[src/rtl/pc_fetch_unit.sv]
// Program-counter / fetch-address stage: issues one word address per cycle, tracks in-flight PCs,
// applies execute-stage redirects and drains the pipe on halt.
module pc_fetch_unit #(
    parameter int                  PC_WIDTH     = 20,
    parameter int                  PIPE_DEPTH   = 3,
    parameter logic [PC_WIDTH-1:0] RESET_VECTOR = '0
) (
    input  logic                clock,
    input  logic                reset,
    input  logic                stall,
    input  logic                halt_req,
    input  logic [8:0]          pcchange,
    input  logic [2:0]          pcjumpenable,
    input  logic [PC_WIDTH-1:0] pclocation,
    output logic [PC_WIDTH-1:0] programcounter,
    output logic                fetch_valid,
    output logic                flush,
    output logic [PC_WIDTH-1:0] previous_programcounter,
    output logic                halted,
    output logic                illegal_jump
);

    localparam int EXEC = PIPE_DEPTH - 1;

    typedef enum logic [1:0] {S_RUN, S_REDIRECT, S_HALT} state_t;

    state_t                             state_q;
    logic [PC_WIDTH-1:0]                pc_q, prev_pc_q;
    logic                               fetch_valid_q, flush_q, halted_q, illegal_q;
    logic [PIPE_DEPTH-1:0]              hist_vld_q;
    logic [PIPE_DEPTH-1:0][PC_WIDTH-1:0] hist_pc_q;

    logic                exec_vld, redirect, illegal_hit;
    logic [PC_WIDTH-1:0] target_d, pc_d, prev_pc_d;

    // Entry in execute is ignored during the redirect bubble.
    assign exec_vld    = hist_vld_q[EXEC] && (state_q != S_REDIRECT);
    assign redirect    = exec_vld && (pcjumpenable == 3'd1 || pcjumpenable == 3'd2);
    assign illegal_hit = exec_vld && (pcjumpenable > 3'd2);
    assign target_d    = (pcjumpenable == 3'd2) ? pclocation
                       : hist_pc_q[EXEC] + {{(PC_WIDTH-9){pcchange[8]}}, pcchange};
    assign pc_d        = pc_q + {{(PC_WIDTH-1){1'b0}}, fetch_valid_q};
    assign prev_pc_d   = hist_pc_q[EXEC-1] + {{(PC_WIDTH-1){1'b0}}, 1'b1};

    always_ff @(posedge clock or posedge reset) begin
        if (reset) begin
            state_q       <= S_RUN;
            pc_q          <= RESET_VECTOR;
            prev_pc_q     <= '0;
            fetch_valid_q <= 1'b0;
            flush_q       <= 1'b0;
            halted_q      <= 1'b0;
            illegal_q     <= 1'b0;
            hist_vld_q    <= '0;
            hist_pc_q     <= '0;
        end else begin
            flush_q <= redirect;
            if (illegal_hit) illegal_q <= 1'b1;
            if (redirect) begin
                // The branching instruction is consumed and all younger ones squashed;
                // its pc field is kept so the link address stays stable.
                pc_q          <= target_d;
                fetch_valid_q <= 1'b0;
                hist_vld_q    <= '0;
                if (state_q == S_HALT) halted_q <= 1'b1;
                else                   state_q  <= S_REDIRECT;
            end else begin
                unique case (state_q)
                    S_RUN: if (!stall) begin
                        hist_vld_q <= {hist_vld_q[EXEC-1:0], fetch_valid_q};
                        hist_pc_q  <= {hist_pc_q[EXEC-1:0], pc_q};
                        prev_pc_q  <= prev_pc_d;
                        pc_q       <= pc_d;
                        if (halt_req) begin
                            state_q       <= S_HALT;
                            fetch_valid_q <= 1'b0;
                            halted_q      <= ~|{hist_vld_q[EXEC-1:0], fetch_valid_q};
                        end else begin
                            fetch_valid_q <= 1'b1;
                        end
                    end
                    S_REDIRECT: begin
                        state_q       <= S_RUN;
                        fetch_valid_q <= 1'b1;
                    end
                    S_HALT: begin
                        if (!stall) begin
                            hist_vld_q <= {hist_vld_q[EXEC-1:0], 1'b0};
                            hist_pc_q  <= {hist_pc_q[EXEC-1:0], pc_q};
                            prev_pc_q  <= prev_pc_d;
                        end
                        if (!halt_req) begin
                            state_q       <= S_RUN;
                            fetch_valid_q <= 1'b1;
                            halted_q      <= 1'b0;
                        end else if (!stall) begin
                            halted_q <= ~|hist_vld_q[EXEC-1:0];
                        end
                    end
                    default: state_q <= S_RUN;
                endcase
            end
        end
    end

    assign programcounter          = pc_q;
    assign fetch_valid             = fetch_valid_q;
    assign flush                   = flush_q;
    assign previous_programcounter = prev_pc_q;
    assign halted                  = halted_q;
    assign illegal_jump            = illegal_q;

endmodule
[config.mk]
export PLATFORM = ihp-sg13g2
export DESIGN_NAME = pc_fetch_unit
export DESIGN_NICKNAME = d
export VERILOG_FILES = /design/src/rtl/pc_fetch_unit.sv
export SDC_FILE = /design/constraint.sdc
export NUM_CORES = 1
export LEC_CHECK = 0
export BUFFER_PORTS_ARGS = -buffer_cell sg13g2_buf_2
export CAP_MARGIN = 10
export CELL_PAD_IN_SITES_DETAIL_PLACEMENT = 1
export CELL_PAD_IN_SITES_GLOBAL_PLACEMENT = 1
export CORE_MARGIN = 25
export CORE_UTILIZATION = 25
export CTS_CLUSTER_DIAMETER = 100
export DETAILED_ROUTE_END_ITERATION = 12
export PLACE_DENSITY = 0.47
export SETUP_SLACK_MARGIN = 0.15
export SYNTH_ARGS = -nofsm -noshare
export SYNTH_HDL_FRONTEND = slang
export SYNTH_SLANG_ARGS = --single-unit
[constraint.sdc]
create_clock -name clock -period 2.8 [get_ports clock]
set_clock_uncertainty 0.2 [all_clocks]
set_input_delay 0.28 -clock clock [delete_from_list [all_inputs] [get_ports clock]]
set_output_delay 0.28 -clock clock [all_outputs]
set_load 0.005 [all_outputs]
==> impl_results.html, run 1 <==
<table>
<tr><th>Metric</th><th>Value</th></tr>
<tr><th colspan="2">Run status</th></tr>
<tr><td>Status</td><td>finished, violations left</td></tr>
<tr><td>Failing checks</td><td>max-fanout violations</td></tr>
<tr><th colspan="2">Worst setup path</th></tr>
<tr><td>Number of buffers and inverters on the critical path</td><td>3</td></tr>
<tr><td>Maximum fanout encountered on the critical timing path</td><td>7</td></tr>
<tr><td>List of cells traversed by the critical path</td><td>a22oi_1 -&gt; o21ai_1 -&gt; a221oi_1 -&gt; nor4_1 -&gt; nor3_1 -&gt; buf_1 -&gt; buf_1 -&gt; buf_1 -&gt; mux2_1 -&gt; xnor2_1 -&gt; nand2_1 -&gt; a22oi_1</td></tr>
<tr><td>Worst Path Class, Setup</td><td>flop to flop</td></tr>
<tr><td>Slowest Stage Delay on Critical Path</td><td>0.32 ns</td></tr>
<tr><td>Worst-path cell with the longest stage delay</td><td>sg13g2_a221oi_1</td></tr>
<tr><td>CP most frequent cell</td><td>sg13g2_buf_1</td></tr>
<tr><td>Critical path arrival</td><td>2.27 ns</td></tr>
<tr><td>Critical Path Source</td><td>hist_pc_q[41]</td></tr>
<tr><td>Endpoint class of the critical path</td><td>flop</td></tr>
<tr><td>Worst reg2reg path startpoint</td><td>hist_pc_q[41]</td></tr>
<tr><td>CP Launch Type</td><td>flop</td></tr>
<tr><td>Data required time of the critical path</td><td>2.77 ns</td></tr>
<tr><td>Largest delay contributor family on the critical path</td><td>compound AO/OA/AOI/OAI gates</td></tr>
<tr><th colspan="2">Place</th></tr>
<tr><td>Placed cell count</td><td>682</td></tr>
<tr><td>Worst setup slack after placement</td><td>0.4057 ns</td></tr>
<tr><td>Count of input and output buffers</td><td>79</td></tr>
<tr><td>Placer Congestion</td><td>0.4976</td></tr>
<tr><td>Detailed Place HPWL</td><td>19180 um</td></tr>
<tr><th colspan="2">Job</th></tr>
<tr><td>Max-cap violations</td><td>0</td></tr>
<tr><th colspan="2">Clock tree</th></tr>
<tr><td>Num CTS Buffers</td><td>17</td></tr>
<tr><td>Htree depth</td><td>4</td></tr>
<tr><td>CTS Sinks</td><td>109</td></tr>
<tr><td>Postcts setup bufs</td><td>0</td></tr>
<tr><td>CTS Root Cell</td><td>sg13g2_buf_8</td></tr>
<tr><td>Insertion delay to the later sink of the worst-skew pair</td><td>0.30 ns</td></tr>
<tr><td>Clock tree from TritonCTS</td><td>done</td></tr>
<tr><td>Clk buf depth</td><td>2</td></tr>
<tr><td>CTS clk-pin slew, worst paths</td><td>about 0.03 ns</td></tr>
<tr><th colspan="2">Synth</th></tr>
<tr><td>Post-Synthesis Net Count</td><td>632</td></tr>
<tr><td>Gate Count Post-Synth</td><td>~600</td></tr>
<tr><td>Average instance area after synthesis</td><td>17.63 um^2</td></tr>
<tr><td>Cell area after synthesis</td><td>10510 um^2</td></tr>
<tr><td>Seq/Total Area, Yosys</td><td>0.5081</td></tr>
<tr><td>Warnings from Yosys</td><td>1</td></tr>
<tr><td>Number of distinct library cells after synthesis</td><td>27</td></tr>
<tr><td>Total of flip-flops plus latches after synthesis</td><td>109</td></tr>
<tr><th colspan="2">STA</th></tr>
<tr><td>Final period util</td><td>0.8233</td></tr>
<tr><td>Transition time of the tightest slew-check pin</td><td>0.5053 ns</td></tr>
<tr><td>Setup total negative slack</td><td>0 ns</td></tr>
<tr><td>Max-slew violation count</td><td>0</td></tr>
<tr><td>Number of setup violations in the final report</td><td>0</td></tr>
<tr><td>Number of endpoints with negative hold slack in the final report</td><td>0</td></tr>
<tr><td>Minimum setup slack in the final design</td><td>0.4946 ns</td></tr>
<tr><td>Rel. slew slack</td><td>0.7985</td></tr>
<tr><td>Setup repair after global routing missed its margin</td><td>no</td></tr>
<tr><td>Highest clock rate</td><td>0.4338 GHz</td></tr>
<tr><td>Minimum clock period after layout</td><td>between 2 and 2.5 ns</td></tr>
<tr><td>Worst hold slack</td><td>0.01277 ns</td></tr>
<tr><td>Number of max-fanout violations in the final report</td><td>1</td></tr>
<tr><th colspan="2">Global route</th></tr>
<tr><td>First-pass GRT wire length</td><td>36040 um</td></tr>
<tr><td>Remaining Overflow, GRT</td><td>0</td></tr>
<tr><td>Antenna violations before repair</td><td>0</td></tr>
<tr><td>Largest net degree at the start of global routing</td><td>17</td></tr>
<tr><td>Number of global-route vias before repair</td><td>~4800</td></tr>
<tr><td>GR Util All Layers</td><td>0.04924</td></tr>
<tr><th colspan="2">Routing</th></tr>
<tr><td>Number of nets with antenna violations after detailed routing</td><td>0</td></tr>
<tr><td>Ratio of routed vias to standard cells</td><td>6.251</td></tr>
<tr><td>First-pass DRT Iterations</td><td>4</td></tr>
<tr><td>Total via count after detailed routing</td><td>4426</td></tr>
<tr><td>Number of remaining DRC errors</td><td>0</td></tr>
<tr><td>Detailed Route WL</td><td>between 20000 and 25000 um</td></tr>
<tr><td>Drt first-iter violations</td><td>216</td></tr>
<tr><td>Routed wirelength normalized by instance count</td><td>33.63 um</td></tr>
<tr><th colspan="2">Final layout</th></tr>
<tr><td>Fraction of layout cells with a size suffix above 1</td><td>0.1441</td></tr>
<tr><td>Area growth syn-to-layout</td><td>15.26%</td></tr>
<tr><td>Fillers</td><td>about 2900</td></tr>
<tr><td>Net count reported at finish</td><td>~740</td></tr>
<tr><td>Most common cell after layout, fill and taps aside</td><td>sg13g2_dfrbpq_1</td></tr>
<tr><td>Top library cells by usage in the layout, fill and taps aside</td><td>109 x sg13g2_dfrbpq_1, 86 x sg13g2_nand2_1, 83 x sg13g2_buf_2, 64 x sg13g2_mux2_1, 56 x sg13g2_o21ai_1</td></tr>
<tr><td>Final non-filler cell total</td><td>a little over 700</td></tr>
<tr><td>Number of diodes added for antenna fixing</td><td>0</td></tr>
<tr><th colspan="2">Floorplanning</th></tr>
<tr><td>Die outline area</td><td>65040 um^2</td></tr>
<tr><td>Die boundary width</td><td>255.0 um</td></tr>
<tr><td>Number of top-level pins</td><td>80</td></tr>
<tr><td>Std-Cell Core Area</td><td>40970 um^2</td></tr>
<tr><td>Tap cell instance count</td><td>0</td></tr>
<tr><td>Initial Util</td><td>0.2565</td></tr>
<tr><td>Standard-cell row count</td><td>between 50 and 60</td></tr>
<tr><td>Height of the die</td><td>255.0 um</td></tr>
<tr><th colspan="2">Power and ir drop</th></tr>
<tr><td>Ratio of total power to cell area</td><td>515.9 nW/um^2</td></tr>
<tr><td>Total Power Consumption</td><td>6.249 mW</td></tr>
<tr><td>Reported leakage power</td><td>1817 nW</td></tr>
<tr><td>Maximum ir drop on the vdd rail</td><td>slightly below 5 mV</td></tr>
<tr><th colspan="2">Hold path</th></tr>
<tr><td>Origin of the worst min-delay path</td><td>pclocation[12]</td></tr>
<tr><td>Worst hold path type</td><td>primary input to flop</td></tr>
</table>
## Yosys cell counts
cell               n  share of area
sg13g2_xor2_1     28          0.039
sg13g2_buf_1      42          0.029
sg13g2_inv_1      18         0.0093
sg13g2_a21o_1      4         0.0048
sg13g2_or2_1       2         0.0017
sg13g2_nor4_1      8         0.0083
sg13g2_dfrbpq_1  109           0.51
sg13g2_and4_1      5         0.0069
sg13g2_xnor2_1    33          0.046
sg13g2_nand3_1    15          0.013
sg13g2_a21oi_1    26          0.022
sg13g2_nand2_1    86          0.059
sg13g2_nor2_1     23          0.016
sg13g2_or3_1       3         0.0036
sg13g2_nand2b_1    6         0.0052
sg13g2_buf_8       2         0.0045
sg13g2_nor3_1     21          0.018
sg13g2_and2_1      8         0.0069
sg13g2_and4_2      1         0.0016
sg13g2_nor2b_1     5         0.0043
sg13g2_and3_1      5         0.0060
sg13g2_a22oi_1     8         0.0083
sg13g2_nand4_1     8         0.0083
sg13g2_o21ai_1    56          0.048
sg13g2_a221oi_1    5         0.0069
sg13g2_buf_2       5         0.0043
sg13g2_mux2_1     64           0.11
## worst reg2reg max path, stage delays in order, from the launching register on
cell	delay [ns]
sg13g2_dfrbpq_1	0.22
sg13g2_a22oi_1	0.13
sg13g2_o21ai_1	0.18
sg13g2_a221oi_1	0.32
sg13g2_nor4_1	0.14
sg13g2_nor3_1	0.13
sg13g2_buf_1	0.18
sg13g2_buf_1	0.13
sg13g2_buf_1	0.13
sg13g2_mux2_1	0.19
sg13g2_xnor2_1	0.07
sg13g2_nand2_1	0.07
sg13g2_a22oi_1	0.09
## metal layers
metal,wire length (um),GRT usage,part of all wire
Metal5,0,0,0
Metal4,92,0,0.0039
Metal3,11300,0.08438,0.47
Metal2,12410,0.1155,0.52
## state kept, by name, indices dropped and copies added (netlist names)
signal / cells
hist_vld_q: 3
illegal_jump: 1
hist_pc_q: 60
state_q: 2
programcounter: 20
fetch_valid: 1
flush: 1
previous_programcounter: 20
halted: 1
## logic make-up after synthesis
family                    Yosys count  synth area share
and+or+nand+nor                   196            0.1592
DFF                               109            0.5081
AOI/OAI and AO/OA                  99           0.09079
buffers and inverters              67           0.04714
muxes                              64            0.1105
xor gates and xnor gates           61           0.08426
## timing repair
item,CTS,global route
gates resized for setup,0,0
hold buffers,3,3
hold endpoints to repair,3,3
## stage by stage
stage	area, um^2	utilization
final	12110	0.2957
after global routing	12110	0.2957
after CTS	12060	0.2945
after detailed placement	11250	0.2746
after global placement	11250	0.2746
after floorplan	10510	-
## worst paths after layout
| check | endpoint | slack (ns) | cells after the start |
|---|---|---|---|
| min | programcounter[12] | 0.01 | 3 |
| min in group asynchronous | programcounter[15] | 0.32 | 3 |
| max reg2reg | programcounter[14] | 0.49 | 12 |
| max | programcounter[14] | 0.49 | 12 |
| max in group asynchronous | hist_pc_q[40] | 1.44 | 5 |
| min reg2reg | previous_programcounter[2] | 0.08 | 2 |
## power by group
group	switching, mW	total [mW]	internal, mW
Clock	0.451	1.31	0.859
Sequential	0.489	3.52	3.03
Combinational	0.643	1.42	0.774
Total	1.58	6.25	4.66
## layout make-up
type	instances	area, um^2	share of cell area
clock buffers	17	749.3	0.06186
flip-flops and latches	109	5340	0.4408
repair buffers	141	1236	0.1020
inverters	18	97.98	0.008089
multi-input cells	420	4674	0.3859
clock inverters	3	16.33	0.001348
No activity file was read; power rests on OpenSTA's default activity.
==> run 2: changes to the inputs <==
Settings changed: ABC_AREA set to 1, PLACE_DENSITY 0.47 to 0.5.
Clock period 2.8 ns to 1.95 ns, I/O delays scaled along.
==> run 2 against run 1 <==
Compared with the run above:
- the run ends with max-fanout violations, negative setup slack unresolved
- count of clock-buffer cells in the layout rose by 11
- maximum frequency rose by 7.2%
- synthesized cell count rose by 22%
- worst setup slack got worse by 0.69 ns
- wire length rose by 14%
- cell area rose by 17%
- register-to-register slack got worse by 0.69 ns
- highest routed layer unchanged
==> impl_results.html, run 2 <==
<table>
<tr><th>Metric</th><th>Value</th></tr>
<tr><th colspan="2">Worst setup path</th></tr>
<tr><td>Data required time of the critical path</td><td>1.93 ns</td></tr>
<tr><td>Maximum fanout encountered on the critical timing path</td><td>2</td></tr>
<tr><td>Worst Path Class, Setup</td><td>flop to flop</td></tr>
<tr><td>Endpoint class of the critical path</td><td>flop</td></tr>
<tr><td>CP Launch Type</td><td>flop</td></tr>
<tr><td>Worst R2R Path Depth</td><td>25</td></tr>
<tr><td>Critical path arrival</td><td>approximately 2.1 ns</td></tr>
<tr><th colspan="2">Job</th></tr>
<tr><td>Max-cap violations</td><td>0</td></tr>
<tr><th colspan="2">Global route</th></tr>
<tr><td>Remaining Overflow, GRT</td><td>0</td></tr>
<tr><td>Largest net degree at the start of global routing</td><td>17</td></tr>
<tr><td>Number of global-route vias before repair</td><td>6147</td></tr>
<tr><td>First-pass GRT wire length</td><td>between 40000 and 50000 um</td></tr>
<tr><td>Antenna violations before repair</td><td>0</td></tr>
<tr><td>GR Util All Layers</td><td>0.05531</td></tr>
<tr><th colspan="2">Power and ir drop</th></tr>
<tr><td>Ratio of total power to cell area</td><td>666.3 nW/um^2</td></tr>
<tr><td>Reported leakage power</td><td>1733 nW</td></tr>
<tr><td>Maximum ir drop on the vdd rail</td><td>23.49 mV</td></tr>
<tr><th colspan="2">Final layout</th></tr>
<tr><td>Final non-filler cell total</td><td>around 1100</td></tr>
<tr><td>Top library cells by usage in the layout, fill and taps aside</td><td>213 x sg13g2_buf_1, 111 x sg13g2_buf_2, 103 x sg13g2_dfrbpq_1, 86 x sg13g2_nor2_1, 77 x sg13g2_inv_1</td></tr>
<tr><td>Final instance area</td><td>between 10000 and 15000 um^2</td></tr>
<tr><td>Number of diodes added for antenna fixing</td><td>0</td></tr>
<tr><td>Net count reported at finish</td><td>between 1000 and 1500</td></tr>
<tr><td>Area growth syn-to-layout</td><td>31.88%</td></tr>
<tr><td>Most common cell after layout, fill and taps aside</td><td>sg13g2_buf_1</td></tr>
<tr><td>Fraction of layout cells with a size suffix above 1</td><td>0.2095</td></tr>
<tr><td>Largest register FFs</td><td>60</td></tr>
<tr><td>Top reg by flops</td><td>hist_pc_q</td></tr>
<tr><td>Final design utilization</td><td>0.3366</td></tr>
<tr><th colspan="2">Hold path</th></tr>
<tr><td>Hold Path Cell Cnt</td><td>5</td></tr>
<tr><td>Worst hold path type</td><td>primary input to flop</td></tr>
<tr><th colspan="2">Synth</th></tr>
<tr><td>Most common library cells after synthesis</td><td>109 x sg13g2_dfrbpq_1, 93 x sg13g2_nor2_1, 85 x sg13g2_nand2_1</td></tr>
<tr><td>Area share of the largest cell type after synthesis</td><td>0.4954</td></tr>
<tr><td>Largest cells by area after synthesis</td><td>sg13g2_dfrbpq_1 50%, sg13g2_nor2_1 6.3%, sg13g2_o21ai_1 6.1%</td></tr>
<tr><td>Number of distinct library cells after synthesis</td><td>28</td></tr>
<tr><td>Ys flop type</td><td>sg13g2_dfrbpq_1</td></tr>
<tr><td>Warnings from Yosys</td><td>1</td></tr>
<tr><td>Gate Count Post-Synth</td><td>around 730</td></tr>
<tr><td>Post-Synthesis Net Count</td><td>between 700 and 800</td></tr>
<tr><td>Cell area after synthesis</td><td>around 11000 um^2</td></tr>
<tr><td>Seq/Total Area, Yosys</td><td>0.4954</td></tr>
<tr><td>Total of flip-flops plus latches after synthesis</td><td>109</td></tr>
<tr><td>Most area-hungry cell type in the Yosys netlist</td><td>sg13g2_dfrbpq_1</td></tr>
<tr><td>Count leader, synth</td><td>sg13g2_dfrbpq_1</td></tr>
<tr><td>Average instance area after synthesis</td><td>14.83 um^2</td></tr>
<tr><th colspan="2">Routing</th></tr>
<tr><td>Detailed Route WL</td><td>27220 um</td></tr>
<tr><td>Wire length on Metal4</td><td>91 um</td></tr>
<tr><td>Drt first-iter violations</td><td>221</td></tr>
<tr><td>Ratio of routed vias to standard cells</td><td>5.322</td></tr>
<tr><td>First-pass DRT Iterations</td><td>4</td></tr>
<tr><td>Metal3 Routed Length</td><td>12690 um</td></tr>
<tr><td>Total via count after detailed routing</td><td>5615</td></tr>
<tr><td>Number of remaining DRC errors</td><td>0</td></tr>
<tr><td>Metal2 wire length</td><td>14440 um</td></tr>
<tr><td>Routed wirelength normalized by instance count</td><td>25.80 um</td></tr>
<tr><td>Number of nets with antenna violations after detailed routing</td><td>0</td></tr>
<tr><th colspan="2">STA</th></tr>
<tr><td>Rel. slew slack</td><td>0.8942</td></tr>
<tr><td>Setup repair after global routing missed its margin</td><td>yes</td></tr>
<tr><td>Final period util</td><td>1.102</td></tr>
<tr><td>Transition time of the tightest slew-check pin</td><td>0.2653 ns</td></tr>
<tr><td>Max-slew violation count</td><td>0</td></tr>
<tr><td>Minimum clock period after layout</td><td>2.150 ns</td></tr>
<tr><td>Number of endpoints with negative hold slack in the final report</td><td>0</td></tr>
<tr><td>Number of max-fanout violations in the final report</td><td>1</td></tr>
<tr><td>Minimum setup slack in the final design</td><td>-0.1998 ns</td></tr>
<tr><td>Worst hold slack</td><td>roughly 0.013 ns</td></tr>
<tr><td>Number of setup violations in the final report</td><td>17</td></tr>
<tr><td>Highest clock rate</td><td>0.4652 GHz</td></tr>
<tr><th colspan="2">Clock tree</th></tr>
<tr><td>Clock tree from TritonCTS</td><td>done</td></tr>
<tr><td>Htree depth</td><td>4</td></tr>
<tr><td>CTS Root Cell</td><td>sg13g2_buf_8</td></tr>
<tr><td>CTS clk-pin slew, worst paths</td><td>around 0.03 ns</td></tr>
<tr><td>Clk buf depth</td><td>2</td></tr>
<tr><td>CTS Sinks</td><td>109</td></tr>
<tr><td>Num CTS Buffers</td><td>17</td></tr>
<tr><td>Insertion delay to the later sink of the worst-skew pair</td><td>about 0.3 ns</td></tr>
<tr><th colspan="2">Floorplanning</th></tr>
<tr><td>Number of top-level pins</td><td>80</td></tr>
<tr><td>Die outline area</td><td>66380 um^2</td></tr>
<tr><td>Height of the die</td><td>roughly 260 um</td></tr>
<tr><td>Std-Cell Core Area</td><td>between 40000 and 50000 um^2</td></tr>
<tr><td>Initial Util</td><td>0.2553</td></tr>
<tr><td>Standard-cell row count</td><td>54</td></tr>
<tr><td>Die boundary width</td><td>257.6 um</td></tr>
<tr><td>Tap cell instance count</td><td>0</td></tr>
<tr><th colspan="2">Place</th></tr>
<tr><td>Placer Congestion</td><td>0.4947</td></tr>
<tr><td>Count of input and output buffers</td><td>79</td></tr>
<tr><td>Placed cell count</td><td>926</td></tr>
<tr><td>Post-DP Area</td><td>12390 um^2</td></tr>
<tr><td>Detailed Place HPWL</td><td>20810 um</td></tr>
<tr><th colspan="2">Run status</th></tr>
<tr><td>Failing checks</td><td>max-fanout violations, negative setup slack</td></tr>
<tr><td>Status</td><td>finished, violations left</td></tr>
</table>
[run 2: changes by cell type after synthesis, moves of 9 or more]
cell,before,now
sg13g2_inv_2,0,9
sg13g2_o21ai_1,56,73
sg13g2_a21oi_1,26,71
sg13g2_inv_1,18,80
sg13g2_xnor2_1,33,23
sg13g2_nor2_1,23,93
sg13g2_xor2_1,28,13
sg13g2_nor2_2,0,17
sg13g2_mux2_1,64,7
sg13g2_buf_1,42,26
sg13g2_nand2_2,0,13
sg13g2_nand3_1,15,28
[run 2: routing by layer]
metal | global-route usage | part of all wire | up-vias
Metal1 | - | - | 3080
Metal2 | 0.1317 | 0.53 | 2521
Metal3 | 0.09329 | 0.47 | 14
Metal4 | 0 | 0.0033 | 0
Metal5 | 0 | 0 | -
[run 2: worst max-delay path: stages, from the launching register on]
cell and delay, ns:
sg13g2_dfrbpq_2 0.20, sg13g2_nand2_2 0.06, sg13g2_buf_1 0.08, sg13g2_buf_1 0.06, sg13g2_buf_1 0.06, sg13g2_buf_1 0.07, sg13g2_buf_1 0.06, sg13g2_buf_1 0.06
sg13g2_buf_1 0.06, sg13g2_buf_1 0.06, sg13g2_buf_1 0.07, sg13g2_buf_1 0.07, sg13g2_buf_1 0.06, sg13g2_buf_1 0.06, sg13g2_buf_1 0.07, sg13g2_buf_1 0.07
sg13g2_buf_1 0.06, sg13g2_buf_2 0.07, sg13g2_buf_1 0.07, sg13g2_buf_1 0.07, sg13g2_buf_2 0.07, sg13g2_buf_2 0.07, sg13g2_buf_2 0.07, sg13g2_nand2_2 0.03
sg13g2_nand3_1 0.08, sg13g2_o21ai_1 0.05
[run 2: cell type report]
type / count / area [um^2]
Fill cell: 3122 / 28010
Sequential cell: 109 / 5351
Multi-Input combinational cell: 497 / 4766
Timing Repair Buffer: 328 / 2731
Clock buffer: 28 / 829.2
Inverter: 90 / 522.5
Clock inverter: 3 / 16.33
[run 2: path summary, 6_finish.rpt]
check | startpoint | to | slack (ns)
worst min-delay path | pclocation[3] | programcounter[3] | 0.01
worst max register to register | hist_pc_q[20] | previous_programcounter[2] | -0.20
worst min register to register | illegal_jump | illegal_jump | 0.08
min in group asynchronous | reset | halted | 0.38
worst max-delay path | hist_pc_q[20] | previous_programcounter[2] | -0.20
max in group asynchronous | reset | hist_pc_q[11] | 0.60
[run 2: power by group]
part,total (mW),switching [mW],internal [mW]
sequential,4.62,0.427,4.19
clock,1.99,0.688,1.30
combinational,2.87,1.54,1.32
total,9.47,2.66,6.81
[run 2: logic make-up after synthesis]
family	count (synthesis)	share of synthesized area
simple gates	277	0.2097
compound gates	174	0.1545
buf+inv	121	0.07457
flops	109	0.4954
xor+xnor	36	0.04848
mux	10	0.01734
[run 2: what timing repair did]
action | 4_1_cts | 5_1_grt
gates resized for setup | 16 | 40
hold buffers | 12 | 0
hold endpoints to repair | 15 | 0
setup buffers | 79 | 7
pin swaps | 17 | 18
setup endpoints to repair | 20 | 43
[run 2: per-stage QoR]
step	TNS (ns)	setup WS [ns]	total power, mW
5_1_grt	-5.705	-0.3689	10.11
3_3_place_gp	-0.7688	-0.1532	7.190
2_1_floorplan	-0.4259	-0.1622	6.072
3_5_place_dp	-1.326	-0.1846	7.218
4_1_cts	-0.7761	-0.1475	9.508
6_report	-1.528	-0.1998	9.473
